## config.mk

```make
export PLATFORM = ihp-sg13g2
export DESIGN_NAME = alu_cmd_sequencer
export DESIGN_NICKNAME = d
export VERILOG_FILES = /design/src/rtl/alu_cmd_sequencer.sv
export SDC_FILE = /design/constraint.sdc
export NUM_CORES = 1
export LEC_CHECK = 0
export BUFFER_PORTS_ARGS = -buffer_cell sg13g2_buf_2
export CORE_MARGIN = 22
export CORE_UTILIZATION = 30
export DETAILED_ROUTE_END_ITERATION = 6
export PLACE_DENSITY = 0.55
export SYNTH_ARGS = -nofsm -noshare
export SYNTH_HDL_FRONTEND = slang
export SYNTH_SLANG_ARGS = --single-unit
```

## constraint.sdc

```tcl
create_clock -name clk -period 1.19 [get_ports clk]
set_input_delay 0.0595 -clock clk [delete_from_list [all_inputs] [get_ports clk]]
set_output_delay 0.0595 -clock clk [all_outputs]
set_load 0.05 [all_outputs]
```

## src/rtl/alu_cmd_sequencer.sv

```systemverilog
// alu_cmd_sequencer: queues ALU commands, replays them one at a time to an
// external combinational ALU, and returns each result as a registered response.
//
// Ports:
//   clk, rst_n            clock, asynchronous active-low reset
//   cmd_valid/cmd_ready   command handshake; cmd_a, cmd_b operands, cmd_sel opcode
//   alu_a, alu_b, alu_sel registered operands/opcode driven to the ALU
//   alu_result            combinational ALU result
//   rsp_valid/rsp_ready   response handshake
//   rsp_result, rsp_sel   captured result and the opcode that produced it
//   rsp_zero, rsp_neg     result == 0, result[3]
//   op_count              completed-response counter (wraps)
module alu_cmd_sequencer #(
   parameter int unsigned DEPTH = 4
) (
   input  logic       clk,
   input  logic       rst_n,
   input  logic       cmd_valid,
   output logic       cmd_ready,
   input  logic [3:0] cmd_a,
   input  logic [3:0] cmd_b,
   input  logic [1:0] cmd_sel,
   output logic [3:0] alu_a,
   output logic [3:0] alu_b,
   output logic [1:0] alu_sel,
   input  logic [3:0] alu_result,
   output logic       rsp_valid,
   input  logic       rsp_ready,
   output logic [3:0] rsp_result,
   output logic [1:0] rsp_sel,
   output logic       rsp_zero,
   output logic       rsp_neg,
   output logic [7:0] op_count
);

   localparam int unsigned DW = 4;
   localparam int unsigned SW = 2;
   localparam int unsigned EW = 2 * DW + SW;
   localparam int unsigned AW = $clog2(DEPTH);
   localparam int unsigned CW = AW + 1;

   typedef enum logic [1:0] {
      ST_IDLE  = 2'd0,
      ST_DRIVE = 2'd1,
      ST_HOLD  = 2'd2
   } state_e;

   // Command FIFO storage and bookkeeping
   logic [EW-1:0] mem_q [DEPTH];
   logic [AW-1:0] wr_ptr_q, rd_ptr_q;
   logic [CW-1:0] count_q, count_d;
   logic          push_c, pop_c, empty_c;
   logic [DW-1:0] head_a_c, head_b_c;
   logic [SW-1:0] head_sel_c;

   // Sequencer state
   state_e        state_q, state_d;
   logic [DW-1:0] alu_a_q, alu_a_d, alu_b_q, alu_b_d;
   logic [SW-1:0] alu_sel_q, alu_sel_d;
   logic          rsp_valid_q, rsp_valid_d;
   logic [DW-1:0] rsp_result_q, rsp_result_d;
   logic [SW-1:0] rsp_sel_q, rsp_sel_d;
   logic          rsp_zero_q, rsp_zero_d;
   logic          rsp_neg_q, rsp_neg_d;
   logic [7:0]    op_count_q, op_count_d;

   // Ready depends on the registered fill count only, so it reads 1 in reset
   assign cmd_ready = (count_q != CW'(DEPTH));
   assign empty_c   = (count_q == '0);
   assign push_c    = cmd_valid && cmd_ready;
   assign {head_a_c, head_b_c, head_sel_c} = mem_q[rd_ptr_q];
   assign count_d   = count_q + CW'(push_c) - CW'(pop_c);

   // FIFO payload; contents are don't-care while the count says empty
   always_ff @(posedge clk) begin
      if (push_c) begin
         mem_q[wr_ptr_q] <= {cmd_a, cmd_b, cmd_sel};
      end
   end

   // FIFO pointers and fill count; power-of-2 depth lets pointers wrap naturally
   always_ff @(posedge clk or negedge rst_n) begin
      if (!rst_n) begin
         wr_ptr_q <= '0;
         rd_ptr_q <= '0;
         count_q  <= '0;
      end else begin
         if (push_c) wr_ptr_q <= wr_ptr_q + AW'(1);
         if (pop_c)  rd_ptr_q <= rd_ptr_q + AW'(1);
         count_q <= count_d;
      end
   end

   // Sequencer state and registered outputs
   always_ff @(posedge clk or negedge rst_n) begin
      if (!rst_n) begin
         state_q      <= ST_IDLE;
         alu_a_q      <= '0;
         alu_b_q      <= '0;
         alu_sel_q    <= '0;
         rsp_valid_q  <= 1'b0;
         rsp_result_q <= '0;
         rsp_sel_q    <= '0;
         rsp_zero_q   <= 1'b0;
         rsp_neg_q    <= 1'b0;
         op_count_q   <= '0;
      end else begin
         state_q      <= state_d;
         alu_a_q      <= alu_a_d;
         alu_b_q      <= alu_b_d;
         alu_sel_q    <= alu_sel_d;
         rsp_valid_q  <= rsp_valid_d;
         rsp_result_q <= rsp_result_d;
         rsp_sel_q    <= rsp_sel_d;
         rsp_zero_q   <= rsp_zero_d;
         rsp_neg_q    <= rsp_neg_d;
         op_count_q   <= op_count_d;
      end
   end

   // Next-state: load head -> drive ALU one cycle -> hold response until taken
   always_comb begin
      state_d      = state_q;
      alu_a_d      = alu_a_q;
      alu_b_d      = alu_b_q;
      alu_sel_d    = alu_sel_q;
      rsp_valid_d  = rsp_valid_q;
      rsp_result_d = rsp_result_q;
      rsp_sel_d    = rsp_sel_q;
      rsp_zero_d   = rsp_zero_q;
      rsp_neg_d    = rsp_neg_q;
      op_count_d   = op_count_q;
      pop_c        = 1'b0;
      case (state_q)
         ST_IDLE: begin
            if (!empty_c) begin
               alu_a_d   = head_a_c;
               alu_b_d   = head_b_c;
               alu_sel_d = head_sel_c;
               pop_c     = 1'b1;
               state_d   = ST_DRIVE;
            end
         end
         ST_DRIVE: begin
            rsp_result_d = alu_result;
            rsp_sel_d    = alu_sel_q;
            rsp_zero_d   = (alu_result == '0);
            rsp_neg_d    = alu_result[DW-1];
            rsp_valid_d  = 1'b1;
            state_d      = ST_HOLD;
         end
         ST_HOLD: begin
            // rsp_valid is always high here, so rsp_ready alone completes the handshake
            if (rsp_ready) begin
               op_count_d  = op_count_q + 8'd1;
               rsp_valid_d = 1'b0;
               if (!empty_c) begin
                  alu_a_d   = head_a_c;
                  alu_b_d   = head_b_c;
                  alu_sel_d = head_sel_c;
                  pop_c     = 1'b1;
                  state_d   = ST_DRIVE;
               end else begin
                  state_d = ST_IDLE;
               end
            end
         end
         default: state_d = ST_IDLE;
      endcase
   end

   assign alu_a      = alu_a_q;
   assign alu_b      = alu_b_q;
   assign alu_sel    = alu_sel_q;
   assign rsp_valid  = rsp_valid_q;
   assign rsp_result = rsp_result_q;
   assign rsp_sel    = rsp_sel_q;
   assign rsp_zero   = rsp_zero_q;
   assign rsp_neg    = rsp_neg_q;
   assign op_count   = op_count_q;

endmodule

```

## ihp-sg13g2_excerpts/config.mk

```make
# Excerpt of ihp-sg13g2/config.mk
# The design's config.mk overrides what is set with ?=.
export DONT_USE_CELLS += \
sg13g2_lgcp_1 \
sg13g2_sighold \
sg13g2_slgcp_1 \
sg13g2_dfrbp_2
export IO_PLACER_V ?= Metal2
export IO_PLACER_H ?= Metal3
export MIN_ROUTING_LAYER    ?= Metal2
export MAX_ROUTING_LAYER    ?= Metal5
```

## ihp-sg13g2_excerpts/tech.lef

```lef
# Excerpt of ihp-sg13g2/lef/sg13g2_tech.lef
LAYER Metal2
  TYPE ROUTING ;
  DIRECTION VERTICAL ;
  PITCH 0.48 ;
  WIDTH 0.20 ;
END Metal2
LAYER Metal3
  TYPE ROUTING ;
  DIRECTION HORIZONTAL ;
  PITCH 0.42 ;
  WIDTH 0.20 ;
END Metal3
LAYER Metal4
  TYPE ROUTING ;
  DIRECTION VERTICAL ;
  PITCH 0.48 ;
  WIDTH 0.20 ;
END Metal4
LAYER Metal5
  TYPE ROUTING ;
  DIRECTION HORIZONTAL ;
  PITCH 0.42 ;
  WIDTH 0.20 ;
END Metal5
# Excerpt of ihp-sg13g2/lef/sg13g2_stdcell.lef
SITE CoreSite
  CLASS CORE ;
  SIZE 0.48 BY 3.78 ;
END CoreSite
```

## ihp-sg13g2_excerpts/setRC.tcl

```tcl
# Excerpt of ihp-sg13g2/setRC.tcl
# kohm/um and pF/um, for estimates until the routed wires are extracted.
set_layer_rc -layer Metal2 -resistance 2.53519E-03 -capacitance 1.69121E-04
set_layer_rc -layer Metal3 -resistance 1.54329E-03 -capacitance 1.82832E-04
set_layer_rc -layer Metal4 -resistance 6.31424E-04 -capacitance 1.66454E-04
set_layer_rc -layer Metal5 -resistance 6.84051E-04 -capacitance 8.57431E-05
set_wire_rc -signal -resistance 2.07259E-03 -capacitance 1.73072E-04
set_wire_rc -clock -resistance 2.48603E-03 -capacitance 1.44812E-04
```

## ihp-sg13g2_excerpts/cells.lib

```liberty
/* An excerpt, not the whole library; the values are those that the flow read. It holds, for a
   selection of cell families, the type with the most total area after synthesis of run 1. Some
   cells of the worst setup path after layout of run 1 are included. Some of that path's arcs have
   their delay table, with only the index points near the path's slews and loads. Where several
   tables fit an arc's edges, the slowest sets its delay; tables that set no delay on this path are
   left out. Further tables are examples, with their first few index points only. Other cells,
   attributes and tables are omitted. */
/* ihp-sg13g2/lib/sg13g2_stdcell_typ_1p20V_25C.lib */
library (sg13g2_stdcell_typ_1p20V_25C) {
  delay_model : table_lookup;
  capacitive_load_unit (1,pf);
  leakage_power_unit : "1pW";
  time_unit : "1ns";
  voltage_unit : "1V";
  input_threshold_pct_fall : 50;
  input_threshold_pct_rise : 50;
  nom_temperature : 25;
  nom_voltage : 1.2;
  output_threshold_pct_fall : 50;
  output_threshold_pct_rise : 50;
  slew_lower_threshold_pct_fall : 20;
  slew_lower_threshold_pct_rise : 20;
  slew_upper_threshold_pct_fall : 80;
  slew_upper_threshold_pct_rise : 80;
  operating_conditions (sg13g2_stdcell_typ_1p20V_25C) {
    process : 1;
    temperature : 25;
    voltage : 1.2;
  }
  power_lut_template (POWER_7x7ds1) {
    variable_1 : input_transition_time;
    variable_2 : total_output_net_capacitance;
  }
  lu_table_template (TIMING_DELAY_7x7ds1) {
    variable_1 : input_net_transition;
    variable_2 : total_output_net_capacitance;
  }
  power_lut_template (passive_POWER_7x1ds1) {
    variable_1 : input_transition_time;
  }
  cell (sg13g2_a21oi_2) {
    area : 14.5152;
    pin (Y) {
      direction : "output";
      function : "!((A1*A2)+B1)";
      timing () {
        related_pin : "A2";
        timing_sense : negative_unate;
        timing_type : combinational;
        cell_fall (TIMING_DELAY_7x7ds1) {
          index_1 ("0.0966, 0.174");
          index_2 ("0.001, 0.0468, 0.078");
          values ( \
            "0.0687005, 0.175312, 0.239961", \
            "0.0866366, 0.20758, 0.274904" \
          );
        }
      }
    }
    pin (A1) {
      direction : "input";
      capacitance : 0.00581304;
    }
    pin (A2) {
      direction : "input";
      capacitance : 0.00608028;
    }
    pin (B1) {
      direction : "input";
      capacitance : 0.00564011;
    }
  }
  cell (sg13g2_buf_1) {
    area : 7.2576;
    pin (X) {
      direction : "output";
      function : "A";
      timing () {
        related_pin : "A";
        timing_sense : positive_unate;
        timing_type : combinational;
        cell_rise (TIMING_DELAY_7x7ds1) {
          index_1 ("0.0186, 0.0966");
          index_2 ("0.039, 0.0648, 0.108");
          values ( \
            "0.158891, 0.230819, 0.350969", \
            "0.192875, 0.26469, 0.385024" \
          );
        }
      }
    }
    pin (A) {
      direction : "input";
      capacitance : 0.00226339;
    }
  }
  cell (sg13g2_dfrbpq_1) {
    area : 48.9888;
    cell_leakage_power : 510.516;
    pin (Q) {
      direction : "output";
      function : "IQ";
      timing () {
        related_pin : "CLK";
        timing_sense : non_unate;
        timing_type : rising_edge;
        cell_fall (TIMING_DELAY_7x7ds1) {
          index_1 ("0.0186, 0.0966, 0.174");
          index_2 ("0.0234, 0.039, 0.0648");
          values ( \
            "0.209118, 0.243731, 0.300859", \
            "0.246853, 0.281603, 0.338701", \
            "0.272107, 0.306819, 0.363899" \
          );
        }
      }
    }
    pin (CLK) {
      direction : "input";
      capacitance : 0.00276968;
      internal_power () {
        rise_power (passive_POWER_7x1ds1) {
          index_1 ("0.0186, 0.0966, 0.174");
          values ( \
            "0.0110468, 0.0106605, 0.0106869" \
          );
        }
      }
    }
    pin (D) {
      direction : "input";
      capacitance : 0.00141962;
    }
    pin (RESET_B) {
      direction : "input";
      capacitance : 0.00508666;
    }
    ff (IQ,IQN) {
      clear : "RESET_B'";
      clocked_on : "CLK";
      next_state : "D";
    }
  }
  cell (sg13g2_mux2_1) {
    area : 18.144;
    cell_leakage_power : 246.339;
    pin (X) {
      direction : "output";
      function : "(!S*A0)+(S*A1)";
      timing () {
        related_pin : "S";
        timing_sense : negative_unate;
        timing_type : combinational;
        when : "(A0 * !A1)";
        cell_fall (TIMING_DELAY_7x7ds1) {
          index_1 ("0.0966, 0.174, 0.3294");
          index_2 ("0.001, 0.0234");
          values ( \
            "0.171992, 0.237997", \
            "0.193266, 0.259153", \
            "0.223782, 0.289763" \
          );
        }
      }
      internal_power () {
        related_pin : "S";
        rise_power (POWER_7x7ds1) {
          index_1 ("0.0186, 0.0966, 0.174");
          index_2 ("0.001, 0.0234");
          values ( \
            "0.00907677, 0.00945737", \
            "0.00898543, 0.00934673", \
            "0.00895423, 0.00924473" \
          );
        }
      }
    }
    pin (A0) {
      direction : "input";
      capacitance : 0.00278055;
    }
    pin (A1) {
      direction : "input";
      capacitance : 0.00288461;
    }
    pin (S) {
      direction : "input";
      capacitance : 0.00505031;
    }
  }
  cell (sg13g2_nand2_1) {
    area : 7.2576;
    pin (Y) {
      direction : "output";
      function : "!(A*B)";
      timing () {
        related_pin : "B";
        timing_sense : negative_unate;
        timing_type : combinational;
        cell_rise (TIMING_DELAY_7x7ds1) {
          index_1 ("0.0186, 0.0966");
          index_2 ("0.001, 0.0234");
          values ( \
            "0.0264791, 0.090237", \
            "0.0522366, 0.133473" \
          );
        }
      }
    }
    pin (A) {
      direction : "input";
      capacitance : 0.00288593;
    }
    pin (B) {
      direction : "input";
      capacitance : 0.00297812;
    }
  }
  cell (sg13g2_nor2_1) {
    area : 7.2576;
    pin (Y) {
      direction : "output";
      function : "!(A+B)";
      timing () {
        related_pin : "A";
        timing_sense : negative_unate;
        timing_type : combinational;
        cell_rise (TIMING_DELAY_7x7ds1) {
          index_1 ("0.0186, 0.0966, 0.174");
          index_2 ("0.001, 0.0234, 0.039");
          values ( \
            "0.0419479, 0.172917, 0.262696", \
            "0.0656106, 0.20404, 0.294121", \
            "0.078468, 0.231196, 0.322426" \
          );
        }
      }
    }
    pin (A) {
      direction : "input";
      capacitance : 0.00304068;
    }
    pin (B) {
      direction : "input";
      capacitance : 0.00291906;
    }
  }
  cell (sg13g2_xnor2_1) {
    area : 14.5152;
    cell_leakage_power : 194.767;
    pin (Y) {
      direction : "output";
      function : "!(A^B)";
    }
    pin (A) {
      direction : "input";
      capacitance : 0.00562179;
    }
    pin (B) {
      direction : "input";
      capacitance : 0.00508831;
    }
  }
}
```

The excerpt's cells in the synthesized netlist of run 1.
Cells by type: dfrbpq_1 (count 75, total area 3674.2 um^2); mux2_1 (count 57, total area 1034.2 um^2); xnor2_1 (count 8, total area 116.1 um^2); nand2_1 (count 8, total area 58.1 um^2); buf_1 (count 3, total area 21.8 um^2); a21oi_2 (count 1, total area 14.5 um^2); nor2_1 (count 2, total area 14.5 um^2); other types (23) (count 67, total area 1014.2 um^2); all cells (count 221, total area 5947.6 um^2).

Worst setup path after layout of run 1, arc by arc. With extracted wires. A load is pins plus wire; the timer also models wire resistance, so a delay can differ from the table's value at that load.

Kind: register -> register. Launch clock arrival: 0.2856 ns.

Arcs: dfrbpq_1 (arc CLK to Q, edges rise to fall, input wire delay 0.0000 ns, input slew 0.0267 ns, output load 0.0264 pF, cell delay 0.2196 ns, output arrival 0.5052 ns); nor2_1 (arc A to Y, edges fall to rise, input wire delay 0.0003 ns, input slew 0.0868 ns, output load 0.0138 pF, cell delay 0.1408 ns, output arrival 0.6463 ns); a21oi_2 (arc A2 to Y, edges rise to fall, input wire delay 0.0001 ns, input slew 0.1345 ns, output load 0.0165 pF, cell delay 0.1158 ns, output arrival 0.7622 ns); nand2_1 (arc B to Y, edges fall to rise, input wire delay 0.0003 ns, input slew 0.0809 ns, output load 0.0058 pF, cell delay 0.0636 ns, output arrival 0.8261 ns); buf_1 (arc A to X, edges rise to rise, input wire delay 0.0000 ns, input slew 0.0472 ns, output load 0.0610 pF, cell delay 0.2323 ns, output arrival 1.0584 ns); mux2_1 (arc S to X, edges rise to fall, input wire delay 0.0010 ns, input slew 0.2525 ns, output load 0.0029 pF, cell delay 0.2143 ns, output arrival 1.2736 ns).

Arrival: 1.2737 ns. Data required time: 1.3608 ns. Slack: 0.0871 ns.

==> results.toml, run 1 <==
[status]
status = "complete, but fails checks"
violations = "max-fanout violations"

[placement]
routabilityCongestion = 0.5114
post-place-ws_ns = 0.09269
post-dp-hpwl_mm = 7.110
numPortBuffers = 45

[sta]
setup_violations = 0
max_freq_mhz = 906.7
fin_crit_sh_pct = 92.68
slew_violations = 0
skew_ns = 0.004856
fin_ws_ns = 0.08708
rsz0062_at_grt = "no"
max_slew.worst_pin.slew_ns = 0.3115
drv_fanout = 1
fin_crit_ns = 1.103
tns_ns = 0
slew_headroom_pct = 87.58
hold_viol_final = 0

[synthesis]
synth_top_cells_by_area = "dfrbpq_1 62%, mux2_1 17%, mux4_1 6.4%"
synth-seq-area-share_pct = 61.78
synth_common_cells = "75 x dfrbpq_1, 57 x mux2_1, 10 x mux4_1, 8 x nand2_1, 8 x xnor2_1"
yosys_warnings = 1
syn_area_per_cell_um2 = 26.91
synth_top_area_share_pct = 61.78
ys_ff_latch = 75
netlist_instances = 221
synth.most_common_cell = "dfrbpq_1"
synthDistinctLibCells = 30
yosysTopAreaCell = "dfrbpq_1"
netlist_area_um2 = 5948
synth_flop_cell = "dfrbpq_1"

[floorplan]
tap_cells = 0
core_area_um2 = 19670
rows = 37
start_util_pct = 30.24
num_io_pins = 46
dieWidth_um = 184.8
die_h_um = 184.8
die_area_um2 = 34150

[setup_path]
regToRegSetupSlack_ns = 0.09
critical_path_class = "flop to flop"
cp_slowest_cell = "buf_1"
r2r_cells = 5
critPathBufInv = 1
crit_family = "buffers and inverters"
critical_path_depth = 5
cp_max_fo = 7
worst_ep_arrival_time_ns = 1.27
crit_start = "count_q[1]"
crit_chain = "nor2_1 > a21oi_2 > nand2_1 > buf_1 > mux2_1"
start_kind = "flop"
end_kind = "flop"
crit-reg2reg-capture = "mem_q[3][7]"
cpPeakStageDelay_ns = 0.23
cp.required_ns = 1.36
rr_startpoint = "count_q[1]"
endpoint = "mem_q[3][7]"

[global_route]
first_global_vias = 2195
grt_max_degree = 17
antenna_found_initial = 0
grt_pass1_wl_mm = 14.93
grt_overflow = 0
grt_usage_pct = 4.093

[drt]
wirelength_mm = 9.816
routedWlPerCell_um = 27.97
first_pass_iters = 4
drt_iter0_markers = 65
route.detailed.drc = 0
vias = 1989
ant_nets = 0
vias_per_cell = 5.667

[min_path]
hp-class = "input pin to flop"

[cells_and_area]
area_delta_synth_final_pct = 29.23
nets = 366
drive_gt1_share_pct = 20.51
antenna_cells = 0

[clock_tree]
clockBufferDepth = 2
cts_max_level = 4
cts_tree = "built"
clkTransAtPathRegs_ns = 0.03
root_buffer = "buf_8"
numClockSinks = 75
numCtsBuffers = 17
clock_latency_ns = 0.29
cts_resized = 0

[power_and_ir_drop]
max-vdd-ir-drop_mv = 11.91
leakage_uw = 0.8080
power_density_nw_per_um2 = 1510

[job]
max_cap_violations = 0
## what timing repair did
item / CTS / global route
hold buffers: 14 / 0
endpoints found under the hold margin: 45 / 0
setup buffers: 0 / 0
## power breakdown
part / switching (uW) / internal, uW
clock network: 824 / 2020
registers: 498 / 5100
logic: 1480 / 1690
total: 2800 / 8800
## worst min-delay path by stage
stage | from | endpoint | slack, ns | cells past startpoint
floorplan | rst_n | alu_a[0] | 0.16 | 0
global placement | alu_result[3] | rsp_result[3] | 0.27 | 2
detailed placement | alu_result[2] | rsp_result[2] | 0.27 | 2
CTS | rsp_ready | rsp_valid | 0.004 | 3
global route | rsp_ready | rsp_valid | 0.004 | 3
finish | cmd_valid | wr_ptr_q[1] | 0.02 | 4
## registers in the layout, summed over array words and instances, names as in the netlist
signal / flops
rsp_zero: 1
state_q: 2
rsp_result: 4
alu_a: 4
alu_b: 4
rd_ptr_q: 2
alu_sel: 2
mem_q: 40
rsp_valid: 1
wr_ptr_q: 2
op_count: 8
count_q: 3
rsp_sel: 2
## area by class of cell
class / count / area [um^2]
Timing Repair Buffer: 80 / 829.2
Inverter: 6 / 32.66
Fill cell: 1183 / 11980
Clock inverter: 5 / 27.22
Multi-Input combinational cell: 128 / 2083
Tie cell: 40 / 290.3
Sequential cell: 75 / 3674
Clock buffer: 17 / 749.3
## cells by family after synthesis
group,share of synthesized area (%)
flip-flops,61.78
multiplexers,23.80
AND/OR/NAND/NOR,5.979
buffers and inverters,3.081
AO/OA/AOI/OAI,2.318
XOR/XNOR,2.929
other,0.1220
## metrics by stage
stage	std cells	utilization (%)	total power, uW	hold WS [ns]	instance area [um^2]
6_report	351	39.07	11610	0.01994	7686
5_1_grt	351	39.07	12090	0.003648	7686
4_1_cts	351	39.07	11730	0.003833	7686
3_5_place_dp	315	33.96	8824	0.2658	6681
3_3_place_gp	315	33.96	8814	0.2670	6681
2_1_floorplan	260	-	8008	0.1565	6231
## layout by cell type, fill, tap and decap left out, drive strengths merged
| master | n |
|---|---|
| a221oi | 1 |
| inv | 11 |
| a21o | 2 |
| and2 | 2 |
| nor2 | 2 |
| nand4 | 1 |
| dlygate4sd3 | 14 |
| tiehi | 40 |
| nor2b | 4 |
| dfrbpq | 75 |
| a21oi | 4 |
| xor2 | 4 |
| mux4 | 10 |
| buf | 83 |
| a22oi | 1 |
| nand3b | 3 |
| xnor2 | 8 |
| mux2 | 57 |
| nand2b | 4 |
| nor4 | 2 |
| and3 | 1 |
| nand2 | 8 |
| and4 | 1 |
| o21ai | 5 |
| nand3 | 2 |
| nor3 | 6 |
## metal layers
metal   global-route usage [%]  wire length, um
Metal4                       0              183
Metal2                   9.453             4821
Metal5                       0                0
Metal3                   7.161             4811
## worst reg2reg max path, stage delays in order, from the launching register on
cell	delay [ns]
dfrbpq_1	0.22
nor2_1	0.14
a21oi_2	0.12
nand2_1	0.06
buf_1	0.23
mux2_1	0.22
No activity file was read; power rests on OpenSTA's default activity.
==> run 2: changes to the inputs <==
--- a/config.mk
+++ b/config.mk
@@ -5,10 +5,13 @@
 export SDC_FILE = /design/constraint.sdc
 export NUM_CORES = 1
 export LEC_CHECK = 0
+export ABC_AREA = 1
 export BUFFER_PORTS_ARGS = -buffer_cell sg13g2_buf_2
 export CORE_MARGIN = 22
 export CORE_UTILIZATION = 30
 export DETAILED_ROUTE_END_ITERATION = 6
+export HOLD_SLACK_MARGIN = 0.1
+export MAX_ROUTING_LAYER = Metal4
 export PLACE_DENSITY = 0.55
 export SYNTH_ARGS = -nofsm -noshare
 export SYNTH_HDL_FRONTEND = slang
==> run 2 against run 1 <==
Effect of this change: via count increased by 28%; sequential power decreased by 3%; the flow still finishes with violations (max-fanout violations); largest cell class unchanged; critical endpoint is now count_q[2]; fmax increased by 1.4%; synthesized area increased by 0.37%; count of clock-buffer cells in the layout increased by 10.
==> results.toml, run 2 <==
[placement]
numPortBuffers = 45
routabilityCongestion = 0.6143
placed_cells = 441
post-dp-hpwl_mm = 8.059
post-place-ws_ns = 0.09936

[cells_and_area]
multi_input_area_um2 = 1969
area_delta_synth_final_pct = 33.71
layout_commonest_cell = "o21ai_1"
fin_cells = 490
nets = 495
largest_register_ffs = 40
drive_gt1_share_pct = 17.96
fillCellCount = 1226
mostFrequentLayoutCells = "75 x o21ai_1, 74 x dfrbpq_1, 54 x nand2_1"
fin_util_pct = 40.58
seq_area_um2 = 3676
antenna_cells = 0
regMostFlops = "mem_q"

[drt]
vias_per_cell = 5.194
routedWlPerCell_um = 21.39
drt_iter0_markers = 44
wirelength_mm = 10.48
ant_nets = 0
vias = 2545
route.detailed.drc = 0
first_pass_iters = 4

[synthesis]
yosysTopAreaCell = "dfrbpq_1"
synthDistinctLibCells = 22
netlist_area_um2 = 5969
ys_ff_latch = 75
netlist_instances = 338
synth_flop_cell = "dfrbpq_1"
synth_top_cells_by_area = "dfrbpq_1 62%, o21ai_1 11%, nand2_1 6.9%"
synth_common_cells = "75 x dfrbpq_1, 75 x o21ai_1, 57 x nand2_1, 35 x inv_1, 19 x nor2_1"
syn_area_per_cell_um2 = 17.66
yosys_warnings = 1
synth_top_area_share_pct = 61.55
synth-seq-area-share_pct = 61.55

[sta]
drv_fanout = 1
skew_ns = 0.006740
max_freq_mhz = 919.3
slew_violations = 0
fin_crit_sh_pct = 91.41
max_slew.worst_pin.slew_ns = 0.2451
rsz0062_at_grt = "yes"
tns_ns = 0
fin_ws_ns = 0.1023
setup_violations = 0
slew_headroom_pct = 90.22
fin_crit_ns = 1.088
hold_viol_final = 0
holdWs_ns = 0.2789

[setup_path]
cp_max_fo = 4
cp.required_ns = 1.37
worst_ep_arrival_time_ns = 1.27
end_kind = "flop"
critical_path_class = "flop to flop"
start_kind = "flop"

[global_route]
grt_overflow = 0
grt_max_degree = 17
grt_usage_pct = 6.070
antenna_found_initial = 0
first_global_vias = 2779
grt_pass1_wl_mm = 16.66

[floorplan]
tap_cells = 0
start_util_pct = 30.35
rows = 37
die_area_um2 = 34250
dieWidth_um = 185.1
num_io_pins = 46
core_area_um2 = 19670
die_h_um = 185.1

[power_and_ir_drop]
leakage_uw = 0.7815
switching_share_pct = 28.04
intPower_uw = 8362
p_sw_uw = 3258
combPwrFrac_pct = 27.6
max-vdd-ir-drop_mv = 12.03
p_clk_share_pct = 25.6
p_seq_share_pct = 46.7
power_density_nw_per_um2 = 1456

[clock_tree]
numCtsBuffers = 17
clock_latency_ns = 0.29
clockBufferDepth = 2
root_buffer = "buf_8"
postCtsSetupBuffers = 0
cts_tree = "built"
clkTransAtPathRegs_ns = 0.03
cts_max_level = 4
numClockSinks = 75

[job]
max_cap_violations = 0

[min_path]
hp-class = "flop to flop"

[status]
violations = "max-fanout violations"
status = "complete, but fails checks"
## run 2: final cells by class
cell class | count | area share [%]
sequential | 75 | 46.06
clock inverter | 5 | 0.3410
tie | 40 | 3.637
timing repair buffer | 98 | 12.43
clock buffer | 27 | 10.30
multi-input combinational | 209 | 24.66
inverter | 36 | 2.569
## run 2: metal layers
metal | track usage [%] | vias up | share of wire [%] | wire [um]
Metal5 | - | - | 0 | 0
Metal4 | 0 | 0 | 0.36 | 38
Metal3 | 7.654 | 15 | 47 | 4966
Metal2 | 10.07 | 1119 | 52 | 5476
Metal1 | - | 1411 | - | -
## run 2: path summary, 6_finish.rpt
kind,slack [ns],cells past startpoint,startpoint,to
setup / recovery,0.10,9,count_q[2],count_q[2]
hold / removal,0.28,1,op_count[7],op_count[7]
setup reg to reg,0.10,9,count_q[2],count_q[2]
hold reg to reg,0.28,1,op_count[7],op_count[7]
max in group asynchronous,0.41,4,rst_n,op_count[7]
min in group asynchronous,0.36,2,rst_n,count_q[0]
## run 2: timing repair
item                                    CTS  global route
endpoints found under the setup margin    0            20
hold endpoints to repair                 54             0
resized for setup                         0             2
hold buffers                             17             0
## run 2: worst max-delay path, cell delays in order (launching register included)
cell	delay, ns
dfrbpq_1	0.22
nand3_1	0.14
nand2_2	0.07
buf_1	0.12
xnor2_1	0.13
nor2_2	0.11
nand2_2	0.07
nand2_1	0.04
nand2_1	0.05
nand2_1	0.03
## run 2: stage by stage
step / total power, uW / cell area [um^2]
6_report: 11620 / 7982
2_1_floorplan: 7683 / 6272
5_1_grt: 12220 / 7982
3_5_place_dp: 8662 / 6848
3_3_place_gp: 8604 / 6848
4_1_cts: 11740 / 7974
## run 2: power by group through the flow
stage	Clock [uW]	Combinational, uW	Sequential [uW]
floorplan	0	1750	5930
global placement	0	3150	5450
detailed placement	0	3190	5470
CTS	3040	3250	5450
global route	3140	3550	5520
finish	2980	3210	5430
## run 2: kinds of logic after synthesis
family / after synthesis / synth area share (%)
compound gates: 93 / 14.19
buf+inv: 53 / 5.593
simple gates: 92 / 12.16
xor+xnor: 15 / 3.647
mux: 9 / 2.736
flops: 75 / 61.55
other cells: 1 / 0.1216
==> run 3: changes to the inputs <==
--- a/config.mk
+++ b/config.mk
@@ -6,6 +6,7 @@
 export NUM_CORES = 1
 export LEC_CHECK = 0
 export ABC_AREA = 1
+export ABC_CLOCK_PERIOD_IN_PS = 1400
 export BUFFER_PORTS_ARGS = -buffer_cell sg13g2_buf_2
 export CORE_MARGIN = 22
 export CORE_UTILIZATION = 30
@@ -13,6 +14,7 @@
 export HOLD_SLACK_MARGIN = 0.1
 export MAX_ROUTING_LAYER = Metal4
 export PLACE_DENSITY = 0.55
+export SLEW_MARGIN = 20
 export SYNTH_ARGS = -nofsm -noshare
 export SYNTH_HDL_FRONTEND = slang
 export SYNTH_SLANG_ARGS = --single-unit
==> constraint.sdc (replaced) <==
create_clock -name clk -period 1.4 [get_ports clk]
set_input_delay 0.07 -clock clk [delete_from_list [all_inputs] [get_ports clk]]
set_output_delay 0.07 -clock clk [all_outputs]
set_load 0.05 [all_outputs]
==> run 3 against run 2 <==
Effect of this change: the run still ends with max-fanout violations unresolved; global-route usage hardly changed; setup slack gained 0.043 ns; critical path depth shrank 2; largest power group unchanged; wire length increased by 0.16%; combinational power shrank 18%; die area is the same; critical path type unchanged; critical endpoint is now mem_q[3][6].
==> results.toml, run 3 (same netlist as run 2, synthesis figures left out) <==
[clock_tree]
cts_tree = "built"
clkTransAtPathRegs_ns = 0.03
cts_max_level = 4
postCtsSetupBuffers = 0
root_buffer = "buf_8"
cts_resized = 0
clock_latency_ns = 0.29
numCtsBuffers = 17
cts_hold_buf = 18
numClockSinks = 75
clockBufferDepth = 2

[drt]
first_pass_iters = 4
route.metal4.wl_um = 53
wl_metal3_mm = 5.560
routedWlPerCell_um = 22.01
drt_iter0_markers = 47
route.detailed.drc = 0
ant_nets = 0
wl_metal2_mm = 4.885
vias = 2546
vias_per_cell = 5.338
dr.max_layer_used = "Metal4"
wirelength_mm = 10.50

[setup_path]
crit_chain = "inv_1 > nand3_1 > nand2_2 > nor2b_1 > nand2_1 > buf_1 > o21ai_1"
start_kind = "flop"
critical_path_class = "flop to flop"
worst_ep_arrival_time_ns = 1.41
cp_max_fo = 8
r2r_cells = 7
crit_family = "simple AND/OR/NAND/NOR gates"
cp_slowest_cell = "nand2_1"
end_kind = "flop"
critPathBufInv = 2
cpPeakStageDelay_ns = 0.23
cp.required_ns = 1.56
critical_path_depth = 7

[floorplan]
core_area_um2 = 19670
die_area_um2 = 34250
die_h_um = 185.1
rows = 37
tap_cells = 0
start_util_pct = 30.35
num_io_pins = 46
dieWidth_um = 185.1

[cells_and_area]
nets = 492
drive_gt1_share_pct = 15.30
regMostFlops = "mem_q"
area_delta_synth_final_pct = 31.37
fin_cells = 477
largest_register_ffs = 40
mostFrequentLayoutCells = "75 x o21ai_1, 75 x dfrbpq_1, 57 x nand2_1"
antenna_cells = 0

[min_path]
hold_depth = 1
hp-class = "flop to flop"

[sta]
rsz0062_at_grt = "no"
hold_viol_final = 0
tns_ns = 0
drv_fanout = 1
slew_violations = 0
skew_ns = 0.005262
max_slew.worst_pin.slew_ns = 0.2242
setup_violations = 0
fin_crit_sh_pct = 89.66
fin_ws_ns = 0.1448
max_freq_mhz = 796.7
fin_crit_ns = 1.255
slew_headroom_pct = 91.06

[placement]
post-place-ws_ns = 0.1762
post-dp-hpwl_mm = 8.153
placed_cells = 437
numPortBuffers = 45
routabilityCongestion = 0.6177

[global_route]
grt_max_degree = 17
grt_overflow = 0
grt_pass1_wl_mm = 16.76
antenna_found_initial = 0
grt_usage_pct = 6.110
first_global_vias = 2796

[status]
status = "complete, but fails checks"
violations = "max-fanout violations"

[power_and_ir_drop]
leakage_uw = 0.7897
power_density_nw_per_um2 = 1235
max-vdd-ir-drop_mv = 20.13

[job]
max_cap_violations = 0
run 3: cell count changes in the layout (fill, tap and decap cells not counted), moves of 2 or more:
cell,change
nand2_2,-3
inv_2,-2
nand2_1,+3
buf_1,-6
buf_2,-6
inv_1,+2
run 3: final timing paths:
| path | start | endpoint | slack, ns |
|---|---|---|---|
| setup reg to reg | count_q[1] | mem_q[3][6] | 0.14 |
| hold / removal | op_count[7] | op_count[7] | 0.28 |
| setup / recovery | count_q[1] | mem_q[3][6] | 0.14 |
| min in group asynchronous | rst_n | op_count[2] | 0.37 |
| hold reg to reg | op_count[7] | op_count[7] | 0.28 |
| max in group asynchronous | rst_n | alu_sel[0] | 0.63 |
run 3: per-layer routing:
metal | vias to the layer above | track usage, %
Metal1 | 1396 | -
Metal2 | 1141 | 9.609
Metal3 | 9 | 8.113
Metal4 | 0 | 0
Metal5 | - | -
run 3: through the flow:
stage	cell area, um^2	hold slack [ns]	util, %	power (uW)
after floorplan	6252	0.1510	-	6500
after global placement	6771	0.2345	34.42	7227
after detailed placement	6771	0.2496	34.42	7283
after CTS	7842	0.2819	39.87	9785
after global routing	7842	0.2907	39.87	10200
final	7842	0.2756	39.87	9688
run 3: where the power goes:
part | internal (uW) | total (uW) | switching, uW
sequential | 4270 | 4640 | 372
clock | 1720 | 2420 | 698
combinational | 979 | 2630 | 1650
run 3: final cells by class:
type,instances,area [um^2]
timing repair buffer,95,945.3
tie,40,290.3
fill,1222,11830
inverter,36,201.4
clock buffer,17,749.3
sequential,75,3674
clock inverter,5,27.22
multi-input combinational,209,1954
run 3: worst reg2reg max path: stages (launching register included):
cell and delay (ns):
dfrbpq_1 0.22, inv_1 0.07, nand3_1 0.07, nand2_2 0.12
nor2b_1 0.14, nand2_1 0.23, buf_1 0.17, o21ai_1 0.10
